[config.mk]
export PLATFORM = ihp-sg13g2
export DESIGN_NAME = alu_arbiter
export DESIGN_NICKNAME = d
export VERILOG_FILES = /design/src/rtl/alu_arbiter_pkg.sv /design/src/rtl/alu_4_bits.sv /design/src/rtl/alu_arbiter.sv
export VERILOG_INCLUDE_DIRS = /design/src /design/src/rtl
export SDC_FILE = /design/constraint.sdc
export NUM_CORES = 1
export LEC_CHECK = 0
export BUFFER_PORTS_ARGS = -buffer_cell sg13g2_buf_2
export CORE_MARGIN = 20
export CORE_UTILIZATION = 50
export DETAILED_ROUTE_END_ITERATION = 16
export PLACE_DENSITY = 0.8
export SLEW_MARGIN = 20
export SYNTH_ARGS = -nofsm -noshare
export SYNTH_HDL_FRONTEND = slang
export SYNTH_SLANG_ARGS = --single-unit
[constraint.sdc]
create_clock -name clk -period 1.12 [get_ports clk]
set_clock_uncertainty 0.05 [all_clocks]
set_input_delay 0.112 -clock clk [delete_from_list [all_inputs] [get_ports clk]]
set_output_delay 0.112 -clock clk [all_outputs]
set_load 0.01 [all_outputs]
[src/rtl/alu_defs.vh]
// Shared ALU mode and FSM state encodings for the arbitrated ALU.
`ifndef ALU_DEFS_VH
`define ALU_DEFS_VH

`define ALU_M_ADD   2'b00
`define ALU_M_SUB   2'b01
`define ALU_M_AND   2'b10
`define ALU_M_XOR   2'b11

`define ALU_ST_IDLE 2'b00
`define ALU_ST_EXEC 2'b01
`define ALU_ST_RESP 2'b10

`endif

[src/rtl/alu_arbiter_pkg.sv]
// Types and constants shared by alu_arbiter and its alu_4_bits datapath.
package alu_arbiter_pkg;
`include "alu_defs.vh"

  localparam int ALU_W = 4;

  localparam logic [1:0] M_ADD = `ALU_M_ADD;
  localparam logic [1:0] M_SUB = `ALU_M_SUB;
  localparam logic [1:0] M_AND = `ALU_M_AND;
  localparam logic [1:0] M_XOR = `ALU_M_XOR;

  typedef enum logic [1:0] {
    IDLE = `ALU_ST_IDLE,
    EXEC = `ALU_ST_EXEC,
    RESP = `ALU_ST_RESP
  } state_t;

  typedef struct packed {
    logic [ALU_W-1:0] a;
    logic [ALU_W-1:0] b;
    logic             cin;
    logic [1:0]       m;
  } alu_op_t;

  function automatic alu_op_t pick_op(input logic sel, input alu_op_t op0, input alu_op_t op1);
    return sel ? op1 : op0;
  endfunction

endpackage

[src/rtl/alu_4_bits.sv]
// 4-bit ALU: ADD (a+b+cin), SUB (a+~b+cin, cout = no-borrow), AND, XOR.
module alu_4_bits
  import alu_arbiter_pkg::*;
(
  input  logic [ALU_W-1:0] i_a,
  input  logic [ALU_W-1:0] i_b,
  input  logic             i_cin,
  input  logic [1:0]       i_m,
  output logic [ALU_W-1:0] o_f,
  output logic             o_cout
);

  logic [ALU_W:0] w_sum;
  logic [ALU_W:0] w_diff;

  assign w_sum  = {1'b0, i_a} + {1'b0, i_b}  + {{ALU_W{1'b0}}, i_cin};
  assign w_diff = {1'b0, i_a} + {1'b0, ~i_b} + {{ALU_W{1'b0}}, i_cin};

  always_comb begin
    o_f    = w_sum[ALU_W-1:0];
    o_cout = w_sum[ALU_W];
    case (i_m)
      M_ADD: begin
        o_f    = w_sum[ALU_W-1:0];
        o_cout = w_sum[ALU_W];
      end
      M_SUB: begin
        o_f    = w_diff[ALU_W-1:0];
        o_cout = w_diff[ALU_W];
      end
      M_AND: begin
        o_f    = i_a & i_b;
        o_cout = 1'b0;
      end
      M_XOR: begin
        o_f    = i_a ^ i_b;
        o_cout = 1'b0;
      end
      default: begin
        o_f    = '0;
        o_cout = 1'b0;
      end
    endcase
  end

endmodule

[src/rtl/alu_arbiter.sv]
// Two requesters share one alu_4_bits through an IDLE/EXEC/RESP handshake FSM.
// Define ALU_ARB_RR_EN for round-robin arbitration; default is fixed priority to requester 0.
module alu_arbiter
  import alu_arbiter_pkg::*;
#(
  parameter int OP_COUNT_W = 8
) (
  input  logic                  clk,
  input  logic                  rst,
  input  logic [1:0]            req_valid,
  output logic [1:0]            req_ready,
  input  logic [ALU_W-1:0]      req0_a,
  input  logic [ALU_W-1:0]      req0_b,
  input  logic                  req0_cin,
  input  logic [1:0]            req0_m,
  input  logic [ALU_W-1:0]      req1_a,
  input  logic [ALU_W-1:0]      req1_b,
  input  logic                  req1_cin,
  input  logic [1:0]            req1_m,
  output logic                  rsp_valid,
  input  logic                  rsp_ready,
  output logic                  rsp_id,
  output logic [ALU_W-1:0]      rsp_f,
  output logic                  rsp_cout,
  output logic                  busy,
  output logic [OP_COUNT_W-1:0] op_count
);

  state_t                r_state;
  state_t                w_state_nxt;
  alu_op_t               r_op;
  logic                  r_id;
  logic [ALU_W-1:0]      r_f;
  logic                  r_cout;
  logic [OP_COUNT_W-1:0] r_cnt;

  alu_op_t               w_op0;
  alu_op_t               w_op1;
  logic                  w_any;
  logic                  w_gnt_id;
  logic                  w_accept;
  logic                  w_done;
  logic [ALU_W-1:0]      w_alu_f;
  logic                  w_alu_cout;

  assign w_op0 = {req0_a, req0_b, req0_cin, req0_m};
  assign w_op1 = {req1_a, req1_b, req1_cin, req1_m};
  assign w_any = |req_valid;

`ifdef ALU_ARB_RR_EN
  // r_last holds the id of the most recent grant; reset to 1 so requester 0 wins first.
  logic r_last;

  assign w_gnt_id = (&req_valid) ? ~r_last : ~req_valid[0];

  always_ff @(posedge clk) begin
    if (rst) begin
      r_last <= 1'b1;
    end else if (w_accept) begin
      r_last <= w_gnt_id;
    end
  end
`else
  assign w_gnt_id = ~req_valid[0];
`endif

  always_comb begin
    w_state_nxt = r_state;
    req_ready   = 2'b00;
    w_accept    = 1'b0;
    w_done      = 1'b0;
    case (r_state)
      IDLE: begin
        if (w_any && !rst) begin
          w_accept    = 1'b1;
          req_ready   = w_gnt_id ? 2'b10 : 2'b01;
          w_state_nxt = EXEC;
        end
      end
      EXEC: w_state_nxt = RESP;
      RESP: begin
        if (rsp_ready) begin
          w_done      = 1'b1;
          w_state_nxt = IDLE;
        end
      end
      default: w_state_nxt = IDLE;
    endcase
  end

  always_ff @(posedge clk) begin
    if (rst) begin
      r_state <= IDLE;
      r_op    <= '0;
      r_id    <= 1'b0;
      r_f     <= '0;
      r_cout  <= 1'b0;
      r_cnt   <= '0;
    end else begin
      r_state <= w_state_nxt;
      if (w_accept) begin
        r_op <= pick_op(w_gnt_id, w_op0, w_op1);
        r_id <= w_gnt_id;
      end
      if (r_state == EXEC) begin
        r_f    <= w_alu_f;
        r_cout <= w_alu_cout;
      end
      if (w_done) begin
        r_cnt <= r_cnt + OP_COUNT_W'(1);
      end
    end
  end

  // The shared ALU only ever sees the latched operands, never the live request buses.
  alu_4_bits u_alu (
    .i_a    (r_op.a),
    .i_b    (r_op.b),
    .i_cin  (r_op.cin),
    .i_m    (r_op.m),
    .o_f    (w_alu_f),
    .o_cout (w_alu_cout)
  );

  assign rsp_valid = (r_state == RESP);
  assign busy      = (r_state != IDLE);
  assign rsp_id    = r_id;
  assign rsp_f     = r_f;
  assign rsp_cout  = r_cout;
  assign op_count  = r_cnt;

endmodule

==> results of run 1 <==
-- metal layers --
| layer | part of all wire, % | GRT usage [%] | routed length (µm) |
|---|---|---|---|
| Metal2 | 57 | 15.9 | 3550 |
| Metal3 | 41 | 9.20 | 2570 |
| Metal4 | 2.2 | 0 | 140 |
| Metal5 | 0 | 0 | 0 |
-- sequential cells by signal, summed over array words and instances, names as in the netlist --
signal,flops
op_count,8
r_op,11
r_state,2
rsp_cout,1
rsp_f,4
rsp_id,1
-- cells by family (layout without fill, tap and decap cells) --
logic type	count (synthesis)	after routing	synth area share, %
simple gates	107	107	28.2
compound gates	59	59	17.5
flops	27	27	41.2
buf+inv	20	94	4.92
xor+xnor	15	15	6.78
mux	2	2	1.13
other cells	1	27	0.226
-- cell type report --
cell class | count | share of cell area (%)
clock buffers | 5 | 1.78
clock inverters | 1 | 0.133
inverters | 6 | 0.800
multi-input cells | 183 | 43.0
flip-flops and latches | 27 | 32.7
tie cells | 27 | 4.80
repair buffers | 82 | 16.8
-- placed cells by master (no fill, tap or decap) --
cell type  instances
nand2_2            1
a22oi_1            4
nand3_1            4
dfrbpq_1          20
nor2_1            32
xor2_1             6
a21oi_1           22
inv_1              7
o21ai_1           27
mux2_1             2
a21o_1             1
nor2_2             3
buf_2             50
tiehi             27
nand2_1           21
and2_1            15
a21oi_2            3
or3_1              1
nor3_2             2
nand2b_1           7
dfrbpq_2           7
buf_1             32
or2_1              3
a221oi_1           2
nand4_1            2
and3_1             1
nor4_1             2
nor3_1             3
buf_4              5
nor2b_1            6
nand3b_1           3
and3_2             1
xnor2_1            9
-- power groups by stage --
stage,sequential (mW),clock [mW],combinational (mW)
global route,1.46,0.423,0.575
global placement,1.46,0,0.469
CTS,1.45,0.385,0.488
floorplan,1.45,0,0.348
finish,1.45,0.376,0.512
detailed placement,1.46,0,0.477
-- how the worst min path moves through the flow --
stage,start,endpoint,slack [ps],depth (start not counted)
after floorplan,rsp_ready,r_state[1],200,2
after global placement,rst,r_state[1],240,2
after detailed placement,rst,r_state[1],240,2
after CTS,rst,r_state[1],30,2
after global routing,rst,r_state[1],40,2
final,rst,r_state[1],30,2
-- stage by stage --
step,util (%),std cells,setup TNS [ps]
after floorplan,-,257,0
after global placement,64.6,316,0
after detailed placement,64.6,316,-21.6
after CTS,66.2,323,0
after global routing,67.7,331,-123
final,67.7,331,0
-- worst max-delay path, stage by stage, from the launching register on --
cell	delay (ps)
dfrbpq_2	210
nand2b_1	120
a21oi_2	90
a221oi_1	80
buf_2	110
nor2_2	70
mux2_1	170
a21oi_1	70
-- timing repair --
item,4_1_cts,5_1_grt
pin swaps,3,12
gates resized for setup,2,11
setup buffers,1,8
endpoints found under the setup margin,3,13
==> run metrics, run 1 <==
Synth top cells by count nor2_1 (34), dfrbpq_1 (27), o21ai_1 (27), a21oi_1 (24), nand2_1 (22); dpl hpwl between 4000 and 5000 µm; n_taps 0; Final ANT Viol Nets 0; #FFs+latches synth 27; CP startpoint kind flip-flop; Boundary Pins 45; CP endpoint kind flip-flop; clock tree root buffer cell buf_4; Initial DRC Count 73; total CTS buffers 5; largest net degree at the start of global routing 9; power density cells between 500 and 600 nW/µm²; syn avg cell area 13.9 µm²; CTS tree built; Post-DP Area approximately 4000 µm²; VDD IR-drop max approximately 4800 µV; crit path DAT around 1100 ps; Die ar. around 14,000 µm²; unrepaired setup endpoints after global routing yes; area of the core 6020 µm²; Seq/Total Area, Yosys 41.2%; max-fanout violation count 0; clock power share approximately 16%; CP Class flip-flop to flip-flop; CP required approximately 1100 ps; Vias/cell about 5.2; Starting Density between 50% and 60%; R2R Path Start r_op[7]; vias in the first global route between 1,500 and 2,000; fin area about 4000 µm²; Fillers about 340; total congestion overflow 0; Switching Fraction 22.7%; Num Clock Sinks 27; flop-to-flop setup slack about 37 ps; final worst slack 36.6 ps; switching power about 530 µW; Comb pwr share between 20% and 30%; multi-input logic area 1750 µm²; mapped cell area roughly 3200 µm²; cells after synthesis ~230; area grow syn2layout 27.1%; sequential cell area 1340 µm²; leading area contributor after synthesis dfrbpq_1; count leader, synth nor2_1; worst skew pair latency ~190 ps; Yosys top cell area share between 40% and 50%; hold_ws approximately 34 ps; Routed WL per cell between 15 and 20 µm; FP Rows 20; Tot Pwr between 2 and 2.5 mW; Cell variety after synth 31; top cells by area, synth dfrbpq_1 (41%), nor2_1 (7.7%), o21ai_1 (7.6%); fin. max-slew vios 0; static leakage approximately 130 nW; Final period util 96.7%; hold_buf cts 0; Final Net Count roughly 360; Port Buffers 44; Die Ht ~120 µm; Horiz. Die Dim approximately 120 µm; Slew headroom ~90%; GR Util All Layers under 10%; DP Worst Slack -21.6 ps; worst r2r dst rsp_f[3]; DRT Wirelength ~6300 µm; Final GP Congestion about 0.52; DRC viols 0; max cap viols 0; worst setup path end rsp_f[3]; Fmax 0.923 GHz; Worst Max-Slew Pin Slew about 210 ps; ys flop type dfrbpq_1; HP Class input port to flip-flop; diode count 0; final hold viol count 0; H-Tree Depth 2; vias 1,723; warnings from Yosys 1; DRT Pass-1 Iters 4; final setup fails 0; CP Max Fanout 7; clk slew on worst S/H paths ~50 ps; FF-to-FF path depth 7; share of layout cells above drive strength 1 between 20% and 30%; internal power between 1.5 and 2 mW; status completed; worst setup path start r_op[7]; clk buf depth 2; first-pass GRT wire length approximately 10,000 µm; sequential share of power between 60 and 70%; initial antenna violation count 0; minimum clock period ~1100 ps
Note: power is estimated with default switching activity, not from simulation.
==> inputs of run 2 (changes only) <==
--- a/constraint.sdc
+++ b/constraint.sdc
@@ -4,2 +4,2 @@
 set_output_delay 0.112 -clock clk [all_outputs]
-set_load 0.01 [all_outputs]
+set_load 0.05 [all_outputs]
==> run metrics, run 2 (same netlist as run 1, synthesis figures left out) <==
Die ar. approximately 14,000 µm²; final setup fails 0; Largest Register r_op; worst skew pair latency 200 ps; H-Tree Depth 2; DRT Wirelength 6350 µm; largest net degree at the start of global routing 9; clock tree root buffer cell buf_4; unrepaired setup endpoints after global routing yes; Worst Max-Slew Pin Slew 193 ps; vias 1,758; Fmax around 0.91 GHz; diode count 0; Port Buffers 44; CTS tree built; Final Non-Filler Cells 330; static leakage roughly 130 nW; DRC viols 0; final worst slack around 22 ps; power density cells around 580 nW/µm²; Horiz. Die Dim between 100 and 150 µm; minimum clock period roughly 1100 ps; Final period util 98.0%; clk buf depth 2; DR top layer Metal5; Final GP Congestion roughly 0.53; total congestion overflow 0; CP endpoint kind flip-flop; DP Worst Slack approximately 1.7 ps; Initial DRC Count 71; VDD IR-drop max between 4000 and 5000 µV; Final Net Count 358; DR WL Metal3 approximately 2600 µm; GR Util All Layers 6.20%; share of layout cells above drive strength 1 about a quarter; Boundary Pins 45; Switching Fraction 24.1%; fin. max-slew vios 0; CP startpoint kind flip-flop; most common cell after layout, fill and taps aside buf_2; Routed WL per cell around 19 µm; max-fanout violation count 0; clk slew on worst S/H paths 50 ps; Num Clock Sinks 27; placed cell count 316; switching power approximately 580 µW; clock power share roughly 15%; hold_buf cts 0; most frequent cells in the layout buf_2 (51), nor2_1 (32), o21ai_1 (27), tiehi (27), buf_1 (25); first-pass GRT wire length 10,200 µm; FP Rows 20; dpl hpwl 5090 µm; WL Metal2 ~3600 µm; total CTS buffers 5; Final ANT Viol Nets 0; n_taps 0; Comb pwr share 24.9%; initial antenna violation count 0; area grow syn2layout 29.4%; internal power ~1.8 mW; CP Max Fanout 2; Slew headroom 92.3%; Largest register FFs 11; sequential share of power 59.9%; area of the core 6020 µm²; max cap viols 0; Starting Density 53.3%; CP required between 1000 and 1500 ps; status completed; final hold viol count 0; Vias/cell 5.33; crit path DAT around 1100 ps; HP Class input port to flip-flop; Die Ht about 120 µm; Metal4 wire length 95 µm; vias in the first global route approximately 1,800; DRT Pass-1 Iters 4; CP Class flip-flop to flip-flop
run 2: changes by cell type in the layout (fill, tap and decap cells not counted), sizes merged:
| cell | previous run | this run |
|---|---|---|
| buf | 87 | 86 |
run 2: power groups by stage:
stage	clock network, mW	registers [mW]	logic (mW)
6_report	0.364	1.44	0.599
5_1_grt	0.408	1.45	0.660
4_1_cts	0.381	1.44	0.563
3_5_place_dp	0	1.46	0.539
3_3_place_gp	0	1.45	0.530
2_1_floorplan	0	1.48	0.367
run 2: what timing repair did:
action	in CTS	in global routing
setup endpoints to repair	4	20
endpoints found under the hold margin	0	0
gates resized for setup	6	19
pin swaps	3	9
setup buffers	4	4
run 2: worst paths after layout:
path | from | end | slack [ps] | depth (start not counted)
setup / recovery | r_state[0] | op_count[7] | 20 | 6
hold / removal | rst | r_state[0] | 70 | 2
setup reg to reg | r_state[0] | op_count[7] | 20 | 6
hold reg to reg | rsp_f[1] | rsp_f[1] | 290 | 2
run 2: metrics by stage:
stage	total power, mW	setup TNS, ps	cell area [µm²]	hold slack [ps]	utilization (%)
2_1_floorplan	1.85	-41.3	3420	202	-
3_3_place_gp	1.98	0	3900	272	64.8
3_5_place_dp	1.99	0	3900	271	64.8
4_1_cts	2.38	0	4050	63.4	67.3
5_1_grt	2.52	-326	4150	61.7	69.0
6_report	2.41	0	4150	71.6	69.0
run 2: cell type report:
cell class,count,area (µm²)
Inverter,6,32.7
Fill cell,333,1870
Clock buffer,5,72.6
Clock inverter,1,5.44
Sequential cell,27,1330
Timing Repair Buffer,81,735
Multi-Input combinational cell,183,1780
Tie cell,27,196
run 2: critical path, stage by stage (launching register included):
cell and delay [ps]:
dfrbpq_1 180, nand3b_1 130, nor3_2 110, and3_2 180, nand3_1 140, xor2_1 130
nor2_1 60
run 2: per-layer routing:
metal	global-route usage (%)	vias to the layer above
Metal1	-	966
Metal2	16.1	753
Metal3	9.50	37
Metal4	0	2
Metal5	0	-
==> inputs of run 3 (changes only) <==
- CORE_UTILIZATION: 50 -> 30
- PLACE_DENSITY: 0.8 -> 0.53
==> run metrics, run 3 (same netlist as run 1, synthesis figures left out) <==
status completed; clk slew on worst S/H paths roughly 50 ps; dpl hpwl around 5200 µm; WL Metal2 3450 µm; DRT Wirelength 6560 µm; unrepaired setup endpoints after global routing yes; Initial DRC Count 54; Metal4 wire length 63 µm; vias in the first global route around 1,800; placed cell count about 320; final hold viol count 0; Final Net Count 365; Min-Delay Path Depth 2; Largest Register r_op; Boundary Pins 45; worst r2r dst r_op[3]; worst skew pair latency roughly 200 ps; FF-to-FF path depth 8; first-pass GRT wire length between 10,000 and 15,000 µm; R2R Path Start r_state[1]; diode count 0; Largest register FFs 11; clock tree root buffer cell buf_4; Starting Density between 30% and 40%; Final ANT Viol Nets 0; Num Clock Sinks 27; Fmax ~0.90 GHz; most common cell after layout, fill and taps aside buf_2; max cap viols 0; final setup fails 0; clk buf depth 2; Slew headroom 92.6%; area grow syn2layout 32.0%; CTS tree built; total congestion overflow 0; largest net degree at the start of global routing 9; initial antenna violation count 0; Final GP Congestion around 0.53; CP required between 900 and 1000 ps; CP Max Fanout 4; Worst Max-Slew Pin Slew 186 ps; max-fanout violation count 0; VDD IR-drop max between 7000 and 8000 µV; share of layout cells above drive strength 1 25.5%; fin area between 4000 and 5000 µm²; Post-DP Area slightly below 4000 µm²; n_taps 0; Horiz. Die Dim roughly 140 µm; Die Ht ~140 µm; fin. max-slew vios 0; minimum clock period between 1000 and 1500 ps; Port Buffers 44; Die ar. between 20,000 and 25,000 µm²; H-Tree Depth 2; GR Util All Layers around 4.5%; HP Class input port to flip-flop; Final period util 98.8%; DRC viols 0; most frequent cells in the layout buf_2 (50), nor2_1 (32), buf_1 (32); Hold Crit Start rst; Fillers between 600 and 700; Routed WL per cell approximately 20 µm; area of the core approximately 10,000 µm²; DR WL Metal3 3050 µm; power density cells between 500 and 600 nW/µm²; flop-to-flop setup slack about 50 ps; DRT Pass-1 Iters 4; CP endpoint kind primary output; CP startpoint kind flip-flop; Vias/cell approximately 5; total CTS buffers 5; static leakage ~380 nW; vias 1,707; crit path DAT between 900 and 1000 ps; FP Rows 26; Final Non-Filler Cells between 300 and 400; CP Class flip-flop to primary output; hold_ws 52.3 ps; Hold Path Sink r_state[1]
-- run 3: layer usage --
metal	track usage, %	share of wire, %
Metal2	10.6	53
Metal3	7.71	47
Metal4	0	0.96
Metal5	0	0
-- run 3: worst max-delay path by stage --
stage / startpoint / end / slack, ps / cells after the start
2_1_floorplan: r_state[0] / r_op[0] / -5 / 7
3_5_place_dp: r_op[7] / rsp_f[3] / 20 / 6
4_1_cts: r_state[0] / r_op[2] / 0.01 / 8
5_1_grt: r_state[1] / req_ready[1] / -40 / 5
6_report: r_state[1] / req_ready[1] / 10 / 5
3_3_place_gp: r_op[3] / rsp_f[2] / 40 / 6
-- run 3: worst max-delay path, stage by stage, from the launching register on --
cell      delay [ps]
dfrbpq_2         200
buf_8             80
or2_1            140
nor3_2           120
and2_1           120
buf_8             90
-- run 3: layout make-up --
| type | instances | area, µm² | area share [%] |
|---|---|---|---|
| Clock buffer | 5 | 72.6 | 1.71 |
| Timing Repair Buffer | 88 | 809 | 19.1 |
| Tie cell | 27 | 196 | 4.62 |
| Inverter | 6 | 32.7 | 0.770 |
| Multi-Input combinational cell | 183 | 1790 | 42.1 |
| Clock inverter | 1 | 5.44 | 0.128 |
| Sequential cell | 27 | 1340 | 31.5 |
-- run 3: per-stage QoR --
step / TNS, ps / util [%] / setup slack (ps) / total power [mW]
floorplan: -41.3 / - / -5.16 / 1.85
global placement: 0 / 39.0 / 42.7 / 2.01
detailed placement: 0 / 39.0 / 23.8 / 2.01
CTS: 0 / 40.1 / 0.0132 / 2.40
global route: -255 / 41.8 / -44.6 / 2.58
finish: 0 / 41.8 / 14.0 / 2.45
-- run 3: timing repair --
action                     4_1_cts  5_1_grt
gates resized for setup          4       28
setup endpoints to repair        3       18
setup buffers                    1        7
cloned                           0        0
pin swaps                        2       16
hold buffers                     0        0
-- run 3: where the power goes --
group / switching (mW) / total (mW) / internal, mW
Sequential: 0.0476 / 1.45 / 1.40
Combinational: 0.339 / 0.620 / 0.281
Clock: 0.217 / 0.386 / 0.168
